[src/rtl/rom_port_arbiter_pkg.sv]
// Shared constants for the ROM port arbiter: bus/word widths, ROM defaults,
// requester identifiers and the address range check.
package rom_port_arbiter_pkg;

  localparam int unsigned BUS_W  = 64;
  localparam int unsigned WORD_W = 32;

  localparam logic [BUS_W-1:0] ROM_START_DEF = 64'h0;
  localparam logic [BUS_W-1:0] ROM_SIZE_DEF  = 64'd256;

  typedef enum logic {
    REQ_IF = 1'b0,
    REQ_D  = 1'b1
  } req_id_e;

  // A 4-byte read must fit entirely inside the ROM window (unsigned 64-bit).
  function automatic logic addr_in_range(input logic [BUS_W-1:0] addr,
                                         input logic [BUS_W-1:0] start,
                                         input logic [BUS_W-1:0] size);
    return (addr >= start) && ((addr - start) <= (size - 64'd4));
  endfunction

endpackage

[src/rtl/rom_port_arbiter_if.sv]
// Request/response channels of the two requesters plus the ROM read port.
// Handshake: a transfer happens on a rising edge where valid & ready are both 1;
// a requester holds valid/addr until ready, a response holds data/err until ready.
interface rom_port_arbiter_if;
  import rom_port_arbiter_pkg::*;

  logic              if_req_valid;
  logic [BUS_W-1:0]  if_req_addr;
  logic              if_req_ready;
  logic              if_rsp_valid;
  logic [WORD_W-1:0] if_rsp_data;
  logic              if_rsp_err;
  logic              if_rsp_ready;

  logic              d_req_valid;
  logic [BUS_W-1:0]  d_req_addr;
  logic              d_req_ready;
  logic              d_rsp_valid;
  logic [BUS_W-1:0]  d_rsp_data;
  logic              d_rsp_err;
  logic              d_rsp_ready;

  logic [BUS_W-1:0]  rom_haddr;
  logic [BUS_W-1:0]  rom_hwdata;
  logic [BUS_W-1:0]  rom_hrdata;

  modport slave (
    input  if_req_valid, if_req_addr, if_rsp_ready,
    input  d_req_valid, d_req_addr, d_rsp_ready,
    input  rom_hrdata,
    output if_req_ready, if_rsp_valid, if_rsp_data, if_rsp_err,
    output d_req_ready, d_rsp_valid, d_rsp_data, d_rsp_err,
    output rom_haddr, rom_hwdata
  );

  modport master (
    output if_req_valid, if_req_addr, if_rsp_ready,
    output d_req_valid, d_req_addr, d_rsp_ready,
    output rom_hrdata,
    input  if_req_ready, if_rsp_valid, if_rsp_data, if_rsp_err,
    input  d_req_ready, d_rsp_valid, d_rsp_data, d_rsp_err,
    input  rom_haddr, rom_hwdata
  );

endinterface

[src/rtl/rom_port_arbiter_rsp_slot.sv]
// One-entry response register with valid/ready; a load in the same cycle as a
// drain overwrites the slot so a requester can sustain one response per cycle.
module rom_rsp_slot #(
    parameter int unsigned W = 32
) (
    input  logic         clk,
    input  logic         rst,
    input  logic         load,
    input  logic [W-1:0] load_data,
    input  logic         load_err,
    input  logic         rsp_ready,
    output logic         rsp_valid,
    output logic [W-1:0] rsp_data,
    output logic         rsp_err
);

    always_ff @(posedge clk or posedge rst) begin
        if (rst) begin
            rsp_valid <= 1'b0;
            rsp_data  <= '0;
            rsp_err   <= 1'b0;
        end else if (load) begin
            rsp_valid <= 1'b1;
            rsp_data  <= load_data;
            rsp_err   <= load_err;
        end else if (rsp_valid && rsp_ready) begin
            // Data/err deliberately keep their last values after a drain.
            rsp_valid <= 1'b0;
        end
    end

endmodule

[src/rtl/rom_port_arbiter.sv]
// Shares the combinational ROM read port between instruction fetch and data
// load: D wins by default, IF is forced through after STARVE_LIMIT denials.
module rom_port_arbiter
    import rom_port_arbiter_pkg::*;
#(
    parameter logic [BUS_W-1:0] ROM_SIZE     = ROM_SIZE_DEF,
    parameter logic [BUS_W-1:0] ROM_START    = ROM_START_DEF,
    parameter int unsigned      STARVE_LIMIT = 4
) (
    input  logic               HCLK,
    input  logic               HRESET,
    rom_port_arbiter_if.slave  bus
);

    localparam int unsigned CNT_W = $clog2(STARVE_LIMIT + 1);
    localparam logic [CNT_W-1:0] CNT_MAX = CNT_W'(STARVE_LIMIT);

    logic              if_free;
    logic              d_free;
    logic              if_elig;
    logic              d_elig;
    logic              starved;
    logic              grant_if;
    logic              grant_d;
    req_id_e           grant_id;
    logic [BUS_W-1:0]  gnt_addr;
    logic              addr_ok;
    logic [WORD_W-1:0] if_load_data;
    logic [BUS_W-1:0]  d_load_data;
    logic [CNT_W-1:0]  starve_cnt;

    // A slot can accept a new response if empty or being drained this cycle.
    assign if_free = !bus.if_rsp_valid || bus.if_rsp_ready;
    assign d_free  = !bus.d_rsp_valid  || bus.d_rsp_ready;
    assign if_elig = bus.if_req_valid && if_free;
    assign d_elig  = bus.d_req_valid  && d_free;
    assign starved = (starve_cnt == CNT_MAX);

    always_comb begin
        grant_if = if_elig && (!d_elig || starved);
        grant_d  = d_elig && !grant_if;
        grant_id = grant_d ? REQ_D : REQ_IF;
        gnt_addr = '0;
        if (grant_if || grant_d) begin
            gnt_addr = (grant_id == REQ_D) ? bus.d_req_addr : bus.if_req_addr;
        end
    end

    assign bus.if_req_ready = grant_if;
    assign bus.d_req_ready  = grant_d;
    assign bus.rom_haddr    = gnt_addr;
    assign bus.rom_hwdata   = '0;

    // The ROM returns data in the low word only; out-of-range reads yield zero.
    assign addr_ok      = addr_in_range(gnt_addr, ROM_START, ROM_SIZE);
    assign if_load_data = addr_ok ? bus.rom_hrdata[WORD_W-1:0] : '0;
    assign d_load_data  = addr_ok ? bus.rom_hrdata : '0;

    // Counts IF denials while it could have been served; a blocked IF slot
    // neither advances nor clears the count.
    always_ff @(posedge HCLK or posedge HRESET) begin
        if (HRESET) begin
            starve_cnt <= '0;
        end else if (!bus.if_req_valid || grant_if) begin
            starve_cnt <= '0;
        end else if (if_elig && !starved) begin
            starve_cnt <= starve_cnt + 1'b1;
        end
    end

    rom_rsp_slot #(
        .W (WORD_W)
    ) u_if_slot (
        .clk       (HCLK),
        .rst       (HRESET),
        .load      (grant_if),
        .load_data (if_load_data),
        .load_err  (!addr_ok),
        .rsp_ready (bus.if_rsp_ready),
        .rsp_valid (bus.if_rsp_valid),
        .rsp_data  (bus.if_rsp_data),
        .rsp_err   (bus.if_rsp_err)
    );

    rom_rsp_slot #(
        .W (BUS_W)
    ) u_d_slot (
        .clk       (HCLK),
        .rst       (HRESET),
        .load      (grant_d),
        .load_data (d_load_data),
        .load_err  (!addr_ok),
        .rsp_ready (bus.d_rsp_ready),
        .rsp_valid (bus.d_rsp_valid),
        .rsp_data  (bus.d_rsp_data),
        .rsp_err   (bus.d_rsp_err)
    );

endmodule

[src/flat_wrapper.sv]
// flat-port wrapper written by rule: the top's interface ports become plain ports
module rom_port_arbiter_flat import rom_port_arbiter_pkg::*;
#(
    parameter logic [BUS_W-1:0] ROM_SIZE     = ROM_SIZE_DEF,
    parameter logic [BUS_W-1:0] ROM_START    = ROM_START_DEF,
    parameter int unsigned      STARVE_LIMIT = 4
)
  (HCLK, HRESET, bus_if_req_valid, bus_if_req_addr, bus_if_rsp_ready, bus_d_req_valid, bus_d_req_addr, bus_d_rsp_ready, bus_rom_hrdata, bus_if_req_ready, bus_if_rsp_valid, bus_if_rsp_data, bus_if_rsp_err, bus_d_req_ready, bus_d_rsp_valid, bus_d_rsp_data, bus_d_rsp_err, bus_rom_haddr, bus_rom_hwdata);
  rom_port_arbiter_if bus_i ();
  input  logic HCLK;
  input  logic HRESET;
  input wire logic [$bits(bus_i.if_req_valid)-1:0] bus_if_req_valid;
  input wire logic [$bits(bus_i.if_req_addr)-1:0] bus_if_req_addr;
  input wire logic [$bits(bus_i.if_rsp_ready)-1:0] bus_if_rsp_ready;
  input wire logic [$bits(bus_i.d_req_valid)-1:0] bus_d_req_valid;
  input wire logic [$bits(bus_i.d_req_addr)-1:0] bus_d_req_addr;
  input wire logic [$bits(bus_i.d_rsp_ready)-1:0] bus_d_rsp_ready;
  input wire logic [$bits(bus_i.rom_hrdata)-1:0] bus_rom_hrdata;
  output wire logic [$bits(bus_i.if_req_ready)-1:0] bus_if_req_ready;
  output wire logic [$bits(bus_i.if_rsp_valid)-1:0] bus_if_rsp_valid;
  output wire logic [$bits(bus_i.if_rsp_data)-1:0] bus_if_rsp_data;
  output wire logic [$bits(bus_i.if_rsp_err)-1:0] bus_if_rsp_err;
  output wire logic [$bits(bus_i.d_req_ready)-1:0] bus_d_req_ready;
  output wire logic [$bits(bus_i.d_rsp_valid)-1:0] bus_d_rsp_valid;
  output wire logic [$bits(bus_i.d_rsp_data)-1:0] bus_d_rsp_data;
  output wire logic [$bits(bus_i.d_rsp_err)-1:0] bus_d_rsp_err;
  output wire logic [$bits(bus_i.rom_haddr)-1:0] bus_rom_haddr;
  output wire logic [$bits(bus_i.rom_hwdata)-1:0] bus_rom_hwdata;
  assign bus_i.if_req_valid = bus_if_req_valid;
  assign bus_i.if_req_addr = bus_if_req_addr;
  assign bus_i.if_rsp_ready = bus_if_rsp_ready;
  assign bus_i.d_req_valid = bus_d_req_valid;
  assign bus_i.d_req_addr = bus_d_req_addr;
  assign bus_i.d_rsp_ready = bus_d_rsp_ready;
  assign bus_i.rom_hrdata = bus_rom_hrdata;
  assign bus_if_req_ready = bus_i.if_req_ready;
  assign bus_if_rsp_valid = bus_i.if_rsp_valid;
  assign bus_if_rsp_data = bus_i.if_rsp_data;
  assign bus_if_rsp_err = bus_i.if_rsp_err;
  assign bus_d_req_ready = bus_i.d_req_ready;
  assign bus_d_rsp_valid = bus_i.d_rsp_valid;
  assign bus_d_rsp_data = bus_i.d_rsp_data;
  assign bus_d_rsp_err = bus_i.d_rsp_err;
  assign bus_rom_haddr = bus_i.rom_haddr;
  assign bus_rom_hwdata = bus_i.rom_hwdata;
  rom_port_arbiter #(.ROM_SIZE(ROM_SIZE), .ROM_START(ROM_START), .STARVE_LIMIT(STARVE_LIMIT)) u_core (.HCLK(HCLK), .HRESET(HRESET), .bus(bus_i));
endmodule
[config.mk]
export PLATFORM = asap7
export DESIGN_NAME = rom_port_arbiter_flat
export DESIGN_NICKNAME = d
export VERILOG_FILES = /design/src/rtl/rom_port_arbiter_pkg.sv /design/src/rtl/rom_port_arbiter_if.sv /design/src/rtl/rom_port_arbiter_rsp_slot.sv /design/src/rtl/rom_port_arbiter.sv /design/src/flat_wrapper.sv
export SDC_FILE = /design/constraint.sdc
export NUM_CORES = 1
export LEC_CHECK = 0
export BUFFER_PORTS_ARGS = -buffer_cell BUFx2_ASAP7_75t_R
export CORE_AREA = 1.5 1.5 16.5 16.7
export CORNER = TC
export CTS_BUF_LIST = BUFx4_ASAP7_75t_R BUFx8_ASAP7_75t_R
export DETAILED_ROUTE_END_ITERATION = 7
export DIE_AREA = 0 0 18 18.2
export MAX_ROUTING_LAYER = M5
export PLACE_DENSITY = 0.8
export SLEW_MARGIN = 5
export SYNTH_ARGS = -nofsm -noshare
export SYNTH_HDL_FRONTEND = slang
export SYNTH_SLANG_ARGS = --single-unit
[constraint.sdc]
# times in ps, capacitances in fF
create_clock -name HCLK -period 530 [get_ports HCLK]
set_input_delay 53 -clock HCLK [delete_from_list [all_inputs] [get_ports HCLK]]
set_output_delay 53 -clock HCLK [all_outputs]
set_load 5 [all_outputs]
==> results of run 1 <==
[report_power, final]
part           internal [W]  switching, W  leakage [nW]
Combinational     0.0000666      0.000132          84.0
Clock             0.0000505     0.0000716          1.84
Sequential         0.000126    0.00000118          14.6
Total              0.000243      0.000205           100
[synth_stat cells (2+ instances only)]
cell type and instances:
AO21x1 24, OR3x1 3, NOR2x1 5, AO32x1 52, AND3x1 52, AND4x1 10, OAI21x1 4, OA21x2 3
AO22x2 88, AOI22x1 4, AND5x1 90, OR5x1 3, BUFx2 189, BUFx6f 3, OR4x1 10, DFFASRHQNx1 103
BUFx3 6, AO33x2 3, AO22x1 2, NOR3x2 3, AND2x2 59, INVx1 107, NAND2x1 3, OR2x2 3
[metrics by stage]
step	hold WS (ps)	worst slack (ps)	instance area, sq um
after floorplan	49.8	86.6	115
after global placement	57.2	42.3	132
after detailed placement	57.0	35.7	132
after CTS	10.2	22.5	134
after global routing	9.14	3.39	134
final	12.1	18.1	134
[cells by family (layout without fill, tap and decap cells)]
family	Yosys count	in the layout	share of synthesized area (%)
AOI/OAI and AO/OA	183	183	21.8
buffers and inverters	308	507	18.3
DFF	103	103	36.3
other	2	167	0.0814
and+or+nand+nor	244	244	23.5
[routing by layer]
metal | track usage [%] | share of wire (%) | vias up
M5 | 5.53 | 7.5 | 0
M7 | - | 0 | -
M2 | 24.0 | 29 | 5185
M1 | - | - | 3534
M4 | 8.24 | 18 | 264
M6 | - | 0 | 0
M3 | 24.7 | 46 | 1146
[state kept, by name, indices dropped and copies added, names as in the netlist]
signal                      flops
u_core.u_d_slot.rsp_data       64
u_core.u_if_slot.rsp_data      32
u_core.starve_cnt               3
u_core.u_d_slot.rsp_err         1
u_core.u_d_slot.rsp_valid       1
u_core.u_if_slot.rsp_err        1
u_core.u_if_slot.rsp_valid      1
[worst max-delay path, cell delays in order (launching register included)]
cell and delay, ps:
DFFASRHQNx1 78, OR2x6 33, AND2x4 19, AO21x2 24
INVx3 32, BUFx3 51, OA21x2 26, OR5x1 54
NOR3x2 17, BUFx6f 33, AND5x1 57, AO22x2 24
[layout make-up]
type / count / area, sq um
Fill cell: 1243 / 88.5
Multi-Input combinational cell: 427 / 48.7
Sequential cell: 103 / 39.0
Timing Repair Buffer: 384 / 29.0
Tie cell: 167 / 7.30
Inverter: 109 / 4.84
Tap cell: 110 / 3.21
Clock buffer: 13 / 1.47
Clock inverter: 1 / 0.0583
[what timing repair did]
item	in CTS	in global routing
setup endpoints to repair	0	1
hold endpoints to repair	1	0
resized for setup	0	1
hold buffers	1	0
[worst max path at each step]
stage | startpoint | end | slack [ps] | cells past startpoint
6_report | u_core.u_if_slot.rsp_valid$_DFFE_PP0P_ | u_core.u_d_slot.rsp_data[17]$_DFFE_PP0P_ | 18 | 11
5_1_grt | u_core.u_if_slot.rsp_valid$_DFFE_PP0P_ | bus_rom_haddr[49] | 3 | 7
4_1_cts | u_core.u_if_slot.rsp_valid$_DFFE_PP0P_ | bus_rom_haddr[49] | 23 | 7
3_5_place_dp | u_core.u_if_slot.rsp_valid$_DFFE_PP0P_ | u_core.u_if_slot.rsp_data[13]$_DFFE_PP0P_ | 36 | 11
3_3_place_gp | u_core.u_if_slot.rsp_valid$_DFFE_PP0P_ | u_core.u_if_slot.rsp_data[11]$_DFFE_PP0P_ | 42 | 11
2_1_floorplan | u_core.u_if_slot.rsp_valid$_DFFE_PP0P_ | u_core.u_d_slot.rsp_data[59]$_DFFE_PP0P_ | 87 | 13
==> flow_summary.toml, run 1 <==
[floorplanning]
die_y_um = 18.2
start_util_pct = 48.4
io_pins = 428
die_x_um = 18
rows = 55
coreArea_sq_um = 222
die_area_sq_um = 328

[sta]
slew_headroom_pct = 25.1
period_share_pct = 96.6
setup_violations = 0
report.final.slew_viol_count = 0
fmax_mhz = 1950
finalCriticalPeriod_ps = 512
tightest_slew_ps = 240
finalHoldViolCount = 0
finalClockSkew_ps = 5.21
setup_tns_ps = 0
grt_setup_unrepaired = "no"

[cts]
cts_inserted_buffers = 9
insertion_delay_ps = 67
cts_buffer_depth = 2
post-cts-setup-buffers = 0
htree_levels = 3
root_buffer = "BUFx4"
clk_pin_slew_ps = 29
cts_num_sinks = 103
tritoncts = "done"

[flow_run]
drv_cap = 0

[drt]
drtIter0Drc = 250
wire_per_inst_um = 2.77
wl_m2_um = 1060
vias = 10100
drc_errors = 0
wl_m4_um = 645
wl_um = 3650
ant_nets = 0
dr.pass1.iters = 4
wl_m3_um = 1670
post_drt_via_cell_ratio = 7.71

[final_layout]
final_common_cell = "BUFx2"
nNetsFinal = 1399
layout_common_cells = "BUFx2 (364), INVx1 (106), DFFASRHQNx1 (103), TIEHIx1 (103), AND5x1 (90)"
fin_cells = 1314
layout-drive-gt1-share_pct = 46.9
areaGrowthSynthToFinish_pct = 24.3
n_antenna_cell = 0
post-route-util_pct = 60.2

[critical_path]
arrival_ps = 562
r2r_cells = 11
critPathKind = "flip-flop to flip-flop"
reg2reg_slack_ps = 18
critPathCaptureType = "flip-flop"
crit_fanout = 66
crit_path_start_kind = "flip-flop"
crit_required_ps = 580
worstReg2RegStart = "u_core.u_if_slot.rsp_valid$_DFFE_PP0P_"
r2r_end = "u_core.u_d_slot.rsp_data[17]$_DFFE_PP0P_"

[logic_synthesis]
syn-instance-count = 840
synth_area_leaders = "DFFASRHQNx1 (36%), BUFx2 (13%), AO22x2 (12%), AND5x1 (9.8%), AO32x1 (5.6%)"
ys_warn_count = 1
ys.flop_type = "DFFASRHQNx1"
yosys_register_bits = 103
async_flop_share_pct = 100
synth_top_area_share_pct = 36.3
netlist_area_sq_um = 107
yosysSeqAreaShare_pct = 36.3
yosys.cell_types.count = 35
synth_top_cell_by_area = "DFFASRHQNx1"
avgSynthCellArea_sq_um = 0.128

[pwr]
p_leak_nw = 100
power_w = 0.000448
ir_drop_mv = 1.31
powerDensity_nw_per_um2 = 3360

[hold_path]
min_delay_path_depth = 3
holdPathEnd = "u_core.u_d_slot.rsp_valid$_DFFE_PP0P_"
hold_start = "bus_d_rsp_ready"
hold_class = "input port to flip-flop"

[status]
status = "completed"

[grt]
grt_pass1_wl_um = 5140
grtUsageTotal_pct = 16.5
grt_start_max_net_pins = 85
grt_pass1_vias = 9077
grt_remaining_overflow = 0

[placed_design]
dp.cells = 1299
gp_congestion = 0.790
portBuffers = 363
dp_hpwl_um = 2780
No activity file was read; power rests on OpenSTA's default activity.
==> run 2: changes to the inputs <==
--- a/config.mk
+++ b/config.mk
@@ -5,14 +5,14 @@
 export SDC_FILE = /design/constraint.sdc
 export NUM_CORES = 1
 export LEC_CHECK = 0
-export BUFFER_PORTS_ARGS = -buffer_cell BUFx2_ASAP7_75t_R
-export CORE_AREA = 1.5 1.5 16.5 16.7
+export CORE_AREA = 1.5 1.5 15 15.2
 export CORNER = TC
 export CTS_BUF_LIST = BUFx4_ASAP7_75t_R BUFx8_ASAP7_75t_R
 export DETAILED_ROUTE_END_ITERATION = 7
-export DIE_AREA = 0 0 18 18.2
+export DIE_AREA = 0 0 16.5 16.7
+export DONT_BUFFER_PORTS = 1
 export MAX_ROUTING_LAYER = M5
-export PLACE_DENSITY = 0.8
+export PLACE_DENSITY = 0.75
 export SLEW_MARGIN = 5
 export SYNTH_ARGS = -nofsm -noshare
 export SYNTH_HDL_FRONTEND = slang
==> run 2 against run 1 <==
Net effect:
- the run now ends with setup timing unresolved
- sequential power hardly changed
- non-clock buffer count is 310 lower
- worst hold slack worse by 6.8 ps
- final cell count is 24% lower
- setup slack worse by 45 ps
- combinational power is 14% lower
- utilization is 2.5 points higher
- register-to-register slack worse by 45 ps
- global-route usage is 1.9 points higher
- clock-buffer cell count is 2 lower
- clock skew is 0.066 ps lower
- critical endpoint is now u_core.u_d_slot.rsp_data[40]$_DFFE_PP0P_
- highest routed layer unchanged
==> flow_summary.toml, run 2 (synthesis gave the netlist of run 1 again) <==
[floorplanning]
die_x_um = 16.5
start_util_pct = 59.2
die_area_sq_um = 276
die_y_um = 16.7
coreArea_sq_um = 182
io_pins = 428
rows = 50

[flow_run]
drv_cap = 0

[critical_path]
crit_fanout = 91
crit_chain = "OR2x6 > AND2x4 > AO21x2 > INVx4 > BUFx4f > AO32x1 > OR4x1 > NOR2x1 > BUFx8 > AND5x1 > AO22x2"
r2r_end = "u_core.u_d_slot.rsp_data[40]$_DFFE_PP0P_"
worst-path-buf-inv = 3
arrival_ps = 607
slowest_stage = "DFFASRHQNx1"
crit_path_start_kind = "flip-flop"
r2r_cells = 11
reg2reg_slack_ps = -27
critPathCaptureType = "flip-flop"
critPathKind = "flip-flop to flip-flop"
path_delay_family = "simple AND/OR/NAND/NOR gates"
worstReg2RegStart = "u_core.u_if_slot.rsp_valid$_DFFE_PP0P_"
crit_required_ps = 580
slowest_delay_ps = 78

[final_layout]
largest_reg_flops = 64
top_register = "u_core.u_d_slot.rsp_data"
layout-drive-gt1-share_pct = 30.0
areaGrowthSynthToFinish_pct = 5.75
nFillCells = 855
fin_cells = 996
layout_common_cells = "INVx1 (106), DFFASRHQNx1 (103), TIEHIx1 (103)"
n_antenna_cell = 0
stdcell_area_sq_um = 114
seqCellArea_sq_um = 39.0
nNetsFinal = 1089
largestRegisters = "u_core.u_d_slot.rsp_data: 64 flops, u_core.u_if_slot.rsp_data: 32 flops, u_core.starve_cnt: 3 flops"
multi_input_area_sq_um = 50.8
final_common_cell = "INVx1"

[drt]
wl_m3_um = 1500
drc_errors = 0
wl_um = 3450
wl_m2_um = 934
vias = 9082
ant_nets = 0
drtIter0Drc = 262
wire_per_inst_um = 3.46
wl_m4_um = 612
post_drt_via_cell_ratio = 9.12
dr.pass1.iters = 7

[sta]
period_share_pct = 105
finalHoldViolCount = 0
tightest_slew_ps = 249
finalCriticalPeriod_ps = 557
setup_tns_ps = -1652
fmax_mhz = 1800
slew_headroom_pct = 22.3
setup_slack_ps = -26.9
finalClockSkew_ps = 5.14
report.final.slew_viol_count = 0
hold_ws_ps = 5.29
setup_violations = 98

[cts]
cts_buffer_depth = 2
htree_levels = 3
clk_pin_slew_ps = 30
cts_inserted_buffers = 9
cts_num_sinks = 103
root_buffer = "BUFx4"
insertion_delay_ps = 67
tritoncts = "done"

[status]
status = "finished with violations"
violations = "setup timing"

[hold_path]
min_delay_path_depth = 3
holdPathEnd = "u_core.starve_cnt[2]$_DFFE_PP0P_"
hold_start = "bus_if_req_valid"
hold_class = "input port to flip-flop"

[placed_design]
portBuffers = 0
dp_hpwl_um = 2540
dp.cells = 971
gp_congestion = 0.862
place_area_sq_um = 109

[grt]
grt_pass1_vias = 8061
grt_pass1_wl_um = 4810
grtUsageTotal_pct = 18.4
grt_start_max_net_pins = 99
grt_remaining_overflow = 0

[pwr]
powerDensity_nw_per_um2 = 3710
ir_drop_mv = 1.21
p_leak_nw = 75.6
power_w = 0.000421
==> run 2: worst max path at each step <==
stage / from / endpoint / slack (ps) / cells past startpoint
finish: u_core.u_if_slot.rsp_valid$_DFFE_PP0P_ / u_core.u_d_slot.rsp_data[40]$_DFFE_PP0P_ / -27 / 11
global route: u_core.u_if_slot.rsp_valid$_DFFE_PP0P_ / u_core.u_d_slot.rsp_data[12]$_DFFE_PP0P_ / -15 / 11
CTS: u_core.u_if_slot.rsp_valid$_DFFE_PP0P_ / u_core.u_d_slot.rsp_data[62]$_DFFE_PP0P_ / 5 / 11
detailed placement: u_core.u_if_slot.rsp_valid$_DFFE_PP0P_ / u_core.u_d_slot.rsp_data[40]$_DFFE_PP0P_ / 7 / 11
global placement: u_core.u_if_slot.rsp_valid$_DFFE_PP0P_ / u_core.u_d_slot.rsp_data[33]$_DFFE_PP0P_ / 17 / 11
floorplan: u_core.u_if_slot.rsp_valid$_DFFE_PP0P_ / u_core.u_d_slot.rsp_data[59]$_DFFE_PP0P_ / 87 / 13
==> run 2: stage by stage <==
step / utilization (%) / setup slack, ps
finish: 62.6 / -26.9
global route: 62.6 / -15.2
CTS: 61.2 / 4.64
global placement: 60.2 / 16.9
floorplan: - / 86.6
detailed placement: 60.2 / 7.33
==> run 2: routing by layer <==
layer,global-route usage [%],part of all wire [%],up-vias
M7,-,0,-
M4,8.11,18,309
M1,-,-,2916
M3,25.6,44,1201
M2,27.0,27,4656
M5,9.45,12,0
M6,-,0,0
==> run 2: repair_timing <==
item	4_1_cts	5_1_grt
setup endpoints to repair	0	98
setup buffers	0	1
resized for setup	0	15
hold buffers	4	4
hold endpoints to repair	5	4
==> run 2: cell type report <==
cell class	instances	area share (%)
clock buffers	11	1.05
clock inverters	5	0.346
inverters	109	4.27
multi-input cells	427	44.7
flip-flops and latches	103	34.3
well taps	100	2.57
tie cells	167	6.43
repair buffers	74	6.31
==> run 2: where the power goes <==
part	internal (W)	switching [W]
Combinational	0.0000482	0.000124
Sequential	0.000126	0.00000118
Clock	0.0000446	0.0000777
Total	0.000219	0.000203
==> run 2: worst reg2reg max path, stage by stage, from the launching register on <==
cell	delay, ps
DFFASRHQNx1	78
OR2x6	34
AND2x4	37
AO21x2	34
INVx4	29
BUFx4f	46
AO32x1	44
OR4x1	40
NOR2x1	14
BUFx8	37
AND5x1	121
AO22x2	25
==> run 3: changes to the inputs <==
--- a/config.mk
+++ b/config.mk
@@ -5,15 +5,17 @@
 export SDC_FILE = /design/constraint.sdc
 export NUM_CORES = 1
 export LEC_CHECK = 0
-export CORE_AREA = 1.5 1.5 15 15.2
+export CORE_AREA = 1.5 1.5 18.9 12.2
 export CORNER = TC
 export CTS_BUF_LIST = BUFx4_ASAP7_75t_R BUFx8_ASAP7_75t_R
 export DETAILED_ROUTE_END_ITERATION = 7
-export DIE_AREA = 0 0 16.5 16.7
+export DIE_AREA = 0 0 20.4 13.7
 export DONT_BUFFER_PORTS = 1
 export MAX_ROUTING_LAYER = M5
 export PLACE_DENSITY = 0.75
+export REMOVE_ABC_BUFFERS = 1
 export SLEW_MARGIN = 5
 export SYNTH_ARGS = -nofsm -noshare
 export SYNTH_HDL_FRONTEND = slang
 export SYNTH_SLANG_ARGS = --single-unit
+export TNS_END_PERCENT = 1
==> run 3 against run 2 <==
Net effect:
- combinational power hardly changed
- first-iteration DRC count up 48%
- the run now ends clean
- fmax is 5.3% higher
- design area decreased by 1.9%
- worst hold slack worse by 3.4 ps
- non-clock buffer count increased by 3
- global-route usage down 0.80 points
==> flow_summary.toml, run 3 (synthesis gave the netlist of run 1 again) <==
[sta]
finalHoldViolCount = 0
hold_ws_ps = 1.89
slew_headroom_pct = 29.7
grt_setup_unrepaired = "no"
finalCriticalPeriod_ps = 529
report.final.slew_viol_count = 0
tightest_slew_ps = 225
setup_violations = 0
period_share_pct = 99.8
finalClockSkew_ps = 6.44
fmax_mhz = 1890

[grt]
grtUsageTotal_pct = 17.6
grt_pass1_vias = 8000
grt_remaining_overflow = 0
grt_start_max_net_pins = 99
grt_pass1_wl_um = 4750

[critical_path]
worstReg2RegStart = "u_core.u_d_slot.rsp_valid$_DFFE_PP0P_"
arrival_ps = 580
critPathCaptureType = "flip-flop"
crit_required_ps = 581
worst-path-buf-inv = 2
r2r_cells = 9
reg2reg_slack_ps = 0.9
slowest_delay_ps = 80
critPathKind = "flip-flop to flip-flop"
crit_fanout = 98
crit_path_start_kind = "flip-flop"
crit_chain = "OA21x2 > OAI21x1 > BUFx10 > AO32x1 > OR4x1 > OR4x1 > NOR3x2 > BUFx10 > AO32x1"
r2r_end = "u_core.u_d_slot.rsp_data[37]$_DFFE_PP0P_"
path_delay_family = "compound AO/OA/AOI/OAI gates"
slowest_stage = "DFFASRHQNx1"

[floorplanning]
die_y_um = 13.7
io_pins = 428
rows = 39
start_util_pct = 58.7
die_area_sq_um = 279
die_x_um = 20.4
coreArea_sq_um = 183

[cts]
htree_levels = 3
cts_buffer_depth = 2
insertion_delay_ps = 69
cts_num_sinks = 103
tritoncts = "done"
cts_inserted_buffers = 9
clk_pin_slew_ps = 35
root_buffer = "BUFx4"

[drt]
ant_nets = 0
vias = 9032
dr.pass1.iters = 5
post_drt_via_cell_ratio = 9.24
drtIter0Drc = 389
wl_um = 3310
wire_per_inst_um = 3.38
drc_errors = 0

[final_layout]
final_common_cell = "INVx1"
n_antenna_cell = 0
top_register = "u_core.u_d_slot.rsp_data"
largestRegisters = "u_core.u_d_slot.rsp_data: 64 flops, u_core.u_if_slot.rsp_data: 32 flops, u_core.starve_cnt: 3 flops"
layout_common_cells = "INVx1 (106), DFFASRHQNx1 (103), TIEHIx1 (103)"
nNetsFinal = 1092
areaGrowthSynthToFinish_pct = 3.69
layout-drive-gt1-share_pct = 28.9
largest_reg_flops = 64

[pwr]
p_leak_nw = 74.8
ir_drop_mv = 1.24
powerDensity_nw_per_um2 = 3810
power_w = 0.000424

[placed_design]
dp_hpwl_um = 2400
portBuffers = 0
gp_congestion = 0.843

[status]
status = "completed"

[flow_run]
drv_cap = 0

[hold_path]
hold_class = "input port to async pin"
## run 3: cell count changes in the layout (fill, tap and decap cells not counted), sizes merged
cell	before	now
BUF	85	86
CKINVDC	0	2
## run 3: worst register-to-register path, stage delays in order, from the launching register on
cell,delay [ps]
DFFASRHQNx1,80
OA21x2,40
OAI21x1,21
BUFx10,36
AO32x1,103
OR4x1,41
OR4x1,49
NOR3x2,17
BUFx10,33
AO32x1,92
## run 3: how the worst max path moves through the flow
stage                                                to                              startpoint  slack, ps  cells after the start
2_1_floorplan  u_core.u_if_slot.rsp_data[0]$_DFFE_PP0P_  u_core.u_if_slot.rsp_valid$_DFFE_PP0P_       -368                      9
3_3_place_gp   u_core.u_d_slot.rsp_data[32]$_DFFE_PP0P_  u_core.u_if_slot.rsp_valid$_DFFE_PP0P_         48                     11
3_5_place_dp   u_core.u_d_slot.rsp_data[57]$_DFFE_PP0P_  u_core.u_if_slot.rsp_valid$_DFFE_PP0P_         40                     11
4_1_cts        u_core.u_d_slot.rsp_data[16]$_DFFE_PP0P_  u_core.u_if_slot.rsp_valid$_DFFE_PP0P_         37                     11
5_1_grt        u_core.u_d_slot.rsp_data[37]$_DFFE_PP0P_  u_core.u_if_slot.rsp_valid$_DFFE_PP0P_         22                     10
6_report       u_core.u_d_slot.rsp_data[37]$_DFFE_PP0P_   u_core.u_d_slot.rsp_valid$_DFFE_PP0P_        0.9                      9
## run 3: per-stage QoR
stage	util, %	worst slack [ps]	cell area (sq um)	instances	setup TNS, ps
after floorplan	-	-368	99.9	806	-38887
after global placement	59.1	48.4	108	945	0
after detailed placement	59.1	40.5	108	945	0
after CTS	60.7	36.5	111	973	0
after global routing	60.9	21.5	111	977	0
final	60.9	0.867	111	977	0
## run 3: timing repair
action / 4_1_cts / 5_1_grt
endpoints found under the setup margin: 0 / 31
hold endpoints to repair: 11 / 2
hold buffers: 12 / 2
resized for setup: 0 / 0
setup buffers: 0 / 2
## run 3: power breakdown
part | leakage, nW | switching, W | internal, W
Sequential | 14.6 | 0.00000106 | 0.000126
Clock | 2.05 | 0.0000888 | 0.0000400
Combinational | 58.1 | 0.000121 | 0.0000478
## run 3: routing by layer
| metal | up-vias | GRT usage [%] | routed length [um] | share of wire, % |
|---|---|---|---|---|
| M7 | - | - | 0 | 0 |
| M6 | 0 | - | 0 | 0 |
| M3 | 1195 | 22.0 | 1320 | 40 |
| M5 | 0 | 9.26 | 392 | 12 |
| M4 | 296 | 9.18 | 659 | 20 |
| M1 | 2923 | - | - | - |
| M2 | 4618 | 27.3 | 932 | 28 |
## run 3: cell type report
cell class	count	area [sq um]
clock inverter	7	1.15
inverter	109	4.84
fill	946	71.6
clock buffer	9	0.919
tap	78	2.27
multi-input combinational	427	48.7
sequential	103	39.0
tie	167	7.30
timing repair buffer	77	7.23
